$ cat src/rtl/instr_mem_sync.sv
// instr_mem_sync: synchronous instruction memory with fetch handshake, load port and post-reset NOP sweep.
module instr_mem_sync #(
    parameter int DATA_WIDTH = 32,
    parameter int DEPTH = 64,
    parameter int ADDR_WIDTH = 32,
    parameter int WORD_SHIFT = 2,
    parameter logic [DATA_WIDTH-1:0] NOP_WORD = 32'h08000000,
    parameter MEMFILE = "",
    parameter int INIT_COUNT = 0,
    localparam int IDX_W = $clog2(DEPTH)
) (
    input  logic                  clk,
    input  logic                  reset_n,
    input  logic                  fetch_req,
    input  logic [ADDR_WIDTH-1:0] fetch_addr,
    input  logic                  fetch_stall,
    output logic                  fetch_valid,
    output logic [DATA_WIDTH-1:0] fetch_instr,
    output logic                  fetch_oob,
    input  logic                  load_we,
    input  logic [IDX_W:0]        load_index,
    input  logic [DATA_WIDTH-1:0] load_data,
    output logic                  load_err,
    output logic                  ready,
`ifdef IMEM_FETCH_COUNT_EN
    output logic [IDX_W:0]        instr_count,
    output logic [31:0]           fetch_count
`else
    output logic [IDX_W:0]        instr_count
`endif
);
    typedef enum logic {INIT, READY} state_t;
    state_t state;
    logic [IDX_W:0] ptr;
    logic [DATA_WIDTH-1:0] mem [DEPTH];
    logic [ADDR_WIDTH-1:0] word_addr;
    logic [IDX_W-1:0] idx;
    logic [IDX_W:0] load_next;
    logic in_range, accept, sweep_we, load_ok;

    always_comb begin
        word_addr = fetch_addr >> WORD_SHIFT;
        idx = word_addr[IDX_W-1:0];
        in_range = ((word_addr >> IDX_W) == '0) && ({1'b0, idx} < instr_count);
        accept = fetch_req & ready & ~fetch_stall;
        sweep_we = reset_n & (state == INIT) & ~ptr[IDX_W];
        load_ok = load_we & ready & ~load_index[IDX_W];
        load_next = load_index + (IDX_W+1)'(1);
    end

    always_ff @(posedge clk)
        if (sweep_we) mem[ptr[IDX_W-1:0]] <= NOP_WORD;
        else if (load_ok) mem[load_index[IDX_W-1:0]] <= load_data;

    always_ff @(posedge clk or negedge reset_n)
        if (!reset_n) begin
            state <= INIT;
            ptr <= (IDX_W+1)'(INIT_COUNT);
            ready <= 1'b0;
            instr_count <= (IDX_W+1)'(INIT_COUNT);
            fetch_valid <= 1'b0;
            fetch_instr <= NOP_WORD;
            fetch_oob <= 1'b0;
            load_err <= 1'b0;
        end else begin
            if (state == INIT) begin
                ptr <= ptr[IDX_W] ? ptr : ptr + (IDX_W+1)'(1);
                state <= ptr[IDX_W] ? READY : INIT;
                ready <= ptr[IDX_W];
            end
            load_err <= load_we & ~load_ok;
            if (load_ok && load_next > instr_count) instr_count <= load_next;
            if (!fetch_stall) begin
                fetch_valid <= accept;
                if (accept) begin
                    fetch_instr <= in_range ? mem[idx] : NOP_WORD;
                    fetch_oob <= ~in_range;
                end
            end
        end

`ifdef IMEM_FETCH_COUNT_EN
    always_ff @(posedge clk or negedge reset_n)
        if (!reset_n) fetch_count <= '0;
        else if (accept) fetch_count <= fetch_count + 32'd1;
`endif
endmodule

$ cat config.mk
export PLATFORM = asap7
export DESIGN_NAME = instr_mem_sync
export DESIGN_NICKNAME = d
export VERILOG_FILES = /design/src/rtl/instr_mem_sync.sv
export SDC_FILE = /design/constraint.sdc
export NUM_CORES = 2
export LEC_CHECK = 0
export BUFFER_PORTS_ARGS = -buffer_cell BUFx3_ASAP7_75t_R
export CAP_MARGIN = 15
export CORE_MARGIN = 2
export CORE_UTILIZATION = 35
export CORNER = BC
export CTS_BUF_LIST = BUFx8_ASAP7_75t_R BUFx16f_ASAP7_75t_R
export DETAILED_ROUTE_END_ITERATION = 7
export GPL_TIMING_DRIVEN = 0
export HOLD_SLACK_MARGIN = 10.0
export PLACE_DENSITY = 0.49
export SYNTH_ARGS = -nofsm -noshare
export SYNTH_HDL_FRONTEND = slang
export SYNTH_SLANG_ARGS = --single-unit
$ cat constraint.sdc
# times in ps, capacitances in fF
create_clock -name clk -period 287 [get_ports clk]
set_input_delay 0 -clock clk [delete_from_list [all_inputs] [get_ports clk]]
set_output_delay 0 -clock clk [all_outputs]
set_load 1 [all_outputs]
# Word-level counts from Yosys, hierarchy flattened
# Memory sizes are Yosys's and may differ from the RTL's.
# Cells that the tools add are included.
# totals
regBits,51
latchBits,0
ramBits,2048
rom_bits,0
inputBits,76
output_inout_bits,43
wordCells,45
n_memories,1
# classes
n_addsub,2
n_mul,0
div,0
magnitude_cmp,2
eq_ne,0
n_shift,0
muxes,12
n_bitwise,13
reduce_logical,6
# memory_table
memory,words,word_bits,rd,rd_clocked_by_memory_dff,wr,line,source
mem,64,32,1,0,1,35,logic [DATA_WIDTH-1:0] mem [DEPTH];
# op_table
operator,n
two-way mux 32 bit,2
logical NOT 32 bit,1
OR reduction 32 bit,1
adder 7 x 1 -> 7 bit (second input constant),2
two-way mux 1 bit,8
AND 1 bit,7
greater-than comparator 7 bit,1
< comparator 6 x 7 -> 1 bit,1
two-way mux 7 bit,1
two-way mux 6 bit,1
NOT 1 bit,6
AND reduction 2 bit,2
logical AND 1 bit,2

# Depth between registers and ports, before layout
# logic_depth
word_depth,7
depth_mapped,12
mapped_depth_nobuf,7

# Least setup slack after synthesis
# No wires, ideal clock.
# synth_path
path_type,reg2reg
start,register state
end,memory mem[20][27]
setup_ps,15.1
arrival_ps,253.7
required_time_ps,271.9
path_slack_ps,18.2
stages_incl_launch_ff,11
path_buffers,3
period_less_slack_ps,268.8
cell_sequence,DFFASRHQNx1 -> AND3x1 -> OR4x1 -> BUFx3 -> AO21x1 -> AND2x2 -> AND2x2 -> BUFx4f -> BUFx3 -> NAND2x1 -> OA21x2
# synth_between
elab_chain_cells,7
elab_cells_between_ends,11
cone_classes,mux (7); bitwise (3); reduce/logical (1)
# synth_lines
item,line,source
from (decl),33,state_t state;
from (signal assigned),68,state <= ptr[IDX_W] ? READY : INIT;
NOT 1 bit *,--,
AND 1 bit * (2 in series),46,sweep_we = reset_n & (state == INIT) & ~ptr[IDX_W];
two-way mux 1 bit,52,if (sweep_we) mem[ptr[IDX_W-1:0]] <= NOP_WORD;
two-way mux 1 bit (implied by the code),53,else if (load_ok) mem[load_index[IDX_W-1:0]] <= load_data;
OR reduction 32 bit (no line),--,
two-way mux 32 bit (no line) (tied with other cells),--,
to (decl),35,
# Mark *: on every way between the ends. The rest lies on a longest branch, timed or not.

# Worst setup path in the final report
# layout_path
start,input fetch_addr[3]
end,register fetch_instr[19]
# layout_between
elab_chain_cells,3
elab_cells_between_ends,4
cone_classes,order compare (1); mux (1); reduce/logical (1); memory (1)
# layout_lines
item,line,source
from (decl),15,"input logic [ADDR_WIDTH-1:0] fetch_addr,"
"parallel branches: the longest is 2 deep, another holds memory (64 x 32 bit)",--,
two-way mux 32 bit *,76,fetch_instr <= in_range ? mem[idx] : NOP_WORD;
to (signal assigned),76,
to (decl),18,"output logic [DATA_WIDTH-1:0] fetch_instr,"
# Every way passes the cells marked *.
# A chain may end at the register's enable or synchronous reset.

==> results.sh <==
export IMPL_grt_pass1_vias=94280
export IMPL_whs_path_depth=7
export IMPL_wl_per_cell_um=6.491
export IMPL_cts_sinks=2099
export IMPL_crit_path_start_kind="input pin"
export IMPL_rr_worst_depth=10
export IMPL_hold_start="load_data[15]"
export IMPL_dp_hpwl_um=57020
export IMPL_violations="setup timing"
export IMPL_cp_end_kind="flop"
export IMPL_clock_path_buffers=4
export IMPL_synthXorXnorAreaFrac_pct=0.1821
export IMPL_die_area_um2=4551
export IMPL_async_flop_share_pct=2.430
export IMPL_cp_top_family="buffers and inverters"
export IMPL_die_x_um=67.46
export IMPL_die_h_um=67.46
export IMPL_seq_area_frac_synth_pct=43.74
export IMPL_grt_start_max_net_pins=31
export IMPL_n_antenna_cell=0
export IMPL_yosys_area_share_simple_pct=22.17
export IMPL_dr_pass1_iters=8
export IMPL_drv_slew=0
export IMPL_crit_start="fetch_addr[3]"
export IMPL_mostFrequentLayoutCells="2803 x AO21x1, 2048 x DFFHQNx1, 1967 x NOR2x1"
export IMPL_hold_viol_final=0
export IMPL_fin_cells=12480
export IMPL_io_buffer_count=109
export IMPL_rsz0062_at_grt="true"
export IMPL_drc=0
export IMPL_slew_headroom_pct=30.65
export IMPL_rr_startpoint="state"
export IMPL_gr_usage_all_layers_pct=20.01
export IMPL_finalCriticalPeriod_ps=328.8
export IMPL_ys_types=43
export IMPL_ioPinCount=119
export IMPL_cts_tree="done"
export IMPL_place_inst=11790
export IMPL_clkLatencyLatePin_ps=103
export IMPL_skew_ps=14.84
export IMPL_period_share_pct=114.6
export IMPL_avgSynthCellArea_um2=0.1290
export IMPL_drt_first_iter_violations=3538
export IMPL_synth_compound_area_share_pct=26.46
export IMPL_wl_um=80980
export IMPL_final_common_cell="AO21x1"
export IMPL_grt_pass1_wl_um=97170
export IMPL_pwr_density_cell_nw_per_um2=15180
export IMPL_fin_util_pct=38.85
export IMPL_core_area_um2=4005
export IMPL_cp_max_fo=10
export IMPL_path_class="input pin to flop"
export IMPL_area_delta_synth_final_pct=10.39
export IMPL_worstMarginPinSlew_ps=221.9
export IMPL_r2r_slack_ps=-28
export IMPL_start_util_pct=35.19
export IMPL_clkTransAtPathRegs_ps=15
export IMPL_layout_drive_gt1_share_pct=30.77
export IMPL_nNetsFinal=11760
export IMPL_vias=127600
export IMPL_synthAdderAreaFrac_pct=0.01862
export IMPL_ant_nets=0
export IMPL_hold_end="mem[7][15]"
export IMPL_worst_path_max_delay_cell="BUFx2"
export IMPL_hold_class="input pin to flop"
export IMPL_setup_ws_ps=-41.84
export IMPL_whs_ps=11.79
export IMPL_synth_cells=10920
export IMPL_required_ps=366
export IMPL_row_count=234
export IMPL_cts_buffers=117
export IMPL_clock_root_buffer="BUFx16f"
export IMPL_grt_overflow=0
export IMPL_yosysWarnings=1
export IMPL_cpMostUsedCell="BUFx2"
export IMPL_avgViaCountPerCell=10.23
export IMPL_r2r_end="mem[60][20]"
export IMPL_p_leak_nw=1018
export IMPL_setup_viol=1977
export IMPL_synthFlopType="DFFHQNx1"
export IMPL_ys_ff_latch=2099
export IMPL_maxCapViolations=0
export IMPL_ir_worst_vdd_uv=7527
export IMPL_critPathMaxStageDelay_ps=56
export IMPL_status="finished, violations left"
export IMPL_fmax_mhz=3041
export IMPL_synth_comb_area_leader="compound AO/OA/AOI/OAI gates"
export IMPL_path_cells="BUFx3 -> INVx1 -> BUFx3 -> BUFx2 -> BUFx2 -> BUFx2 -> OA211x2 -> OA211x2 -> OA33x2 -> OAI21x1"
export IMPL_crit_buf_inv=6
export IMPL_gp_congestion=0.7958
export IMPL_cp_arrival_ps=408
export IMPL_h_tree_depth=3
export IMPL_synth_area_um2=1409
[state kept, by name, indices dropped and copies added, names as in the netlist]
name / cells
fetch_valid: 1
instr_count: 7
load_err: 1
fetch_instr: 32
mem: 2048
ptr: 7
state: 1
ready: 1
fetch_oob: 1
[layer usage]
metal	share of wire [%]	up-vias	routed length (um)	track usage (%)
M4	19	2627	15360	14.59
M7	0.015	-	12	0
M2	30	72070	24280	38.28
M3	43	14640	34730	37.14
M6	0.25	12	201	0
M5	7.9	223	6399	9.161
M1	-	38020	-	-
[power by group]
group / internal (mW) / leakage, nW / switching, mW / total [mW]
sequential: 11.0 / 303 / 0.346 / 11.3
combinational: 1.42 / 667 / 1.85 / 3.27
clock: 4.56 / 48.6 / 4.44 / 9.00
[Yosys cell counts (2+ instances only)]
master,instances,share of area (%)
AND2x2,903,5.6
AND3x1,63,0.39
AND4x1,19,0.14
AND5x1,10,0.083
AO211x2,31,0.51
AO21x1,2811,17
AO221x1,150,1.6
AO22x1,78,0.73
AO31x2,2,0.033
AO32x1,9,0.074
AOI211x1,14,0.17
AOI21x1,4,0.033
AOI221x1,2,0.029
AOI22x1,27,0.28
BUFx12f,2,0.037
BUFx2,801,4.1
BUFx3,101,0.63
BUFx4f,160,1.3
BUFx6f,23,0.24
DFFASRHQNx1,51,1.4
DFFHQNx1,2048,42
INVx1,339,1.1
MAJx2,2,0.019
NAND2x1,290,1.8
NAND3x1,2,0.023
NOR2x1,2006,12
OA211x2,409,3.4
OA21x2,210,1.5
OA22x2,3,0.031
OA33x2,22,0.23
OAI21x1,50,0.41
OR2x2,84,0.52
OR2x6,2,0.025
OR3x1,147,0.91
OR4x1,24,0.17
OR5x1,4,0.033
XNOR2x2,13,0.15
XOR2x2,3,0.034
[worst max path at each step]
stage,end,cells after the start
CTS,mem[52][4],10
floorplan,mem[20][27],10
finish,fetch_instr[19],10
detailed placement,fetch_instr[20],10
global placement,fetch_instr[20],10
global route,mem[34][4],11
[timing repair]
action,4_1_cts,5_1_grt
cloned,8,44
hold buffers,337,2
endpoints found under the setup margin,2072,1995
pin swaps,18,26
setup buffers,31,72
endpoints found under the hold margin,2140,2
[area by class of cell]
class,count,area [um^2]
Fill cell,19180,2449
Multi-Input combinational cell,7401,695.0
Sequential cell,2099,616.5
Buffer,1073,105.0
Timing Repair Buffer,596,51.73
Clock buffer,146,45.08
Tap cell,704,20.53
Inverter,340,14.89
Clock inverter,67,4.928
Tie cell,51,2.231
[worst register-to-register path, stage delays in order (launching register included)]
cell	delay, ps
DFFASRHQNx1	48
AND3x1	20
OR4x1	34
BUFx6f	19
AO21x2	31
AND2x4	48
AND2x2	21
BUFx4f	18
BUFx6f	35
NOR2x1	13
AO21x1	12
[logic make-up after synthesis]
kind of cell    Yosys count
other cells               1
simple gates           3555
compound gates         3824
buf+inv                1427
fa+ha+maj                 2
xor+xnor                 16
flops                  2099
[through the flow]
step / power [mW] / cell area, um^2 / setup TNS (ps) / setup WS [ps]
global placement: 14.63 / 1442 / -107096 / -108.3
floorplan: 13.61 / 1412 / 0 / 18.20
finish: 23.61 / 1556 / -27281 / -41.84
CTS: 23.29 / 1528 / -16454 / -21.96
detailed placement: 14.64 / 1442 / -109859 / -102.7
global route: 23.72 / 1556 / -23165 / -23.37
No activity file was read; power rests on OpenSTA's default activity.
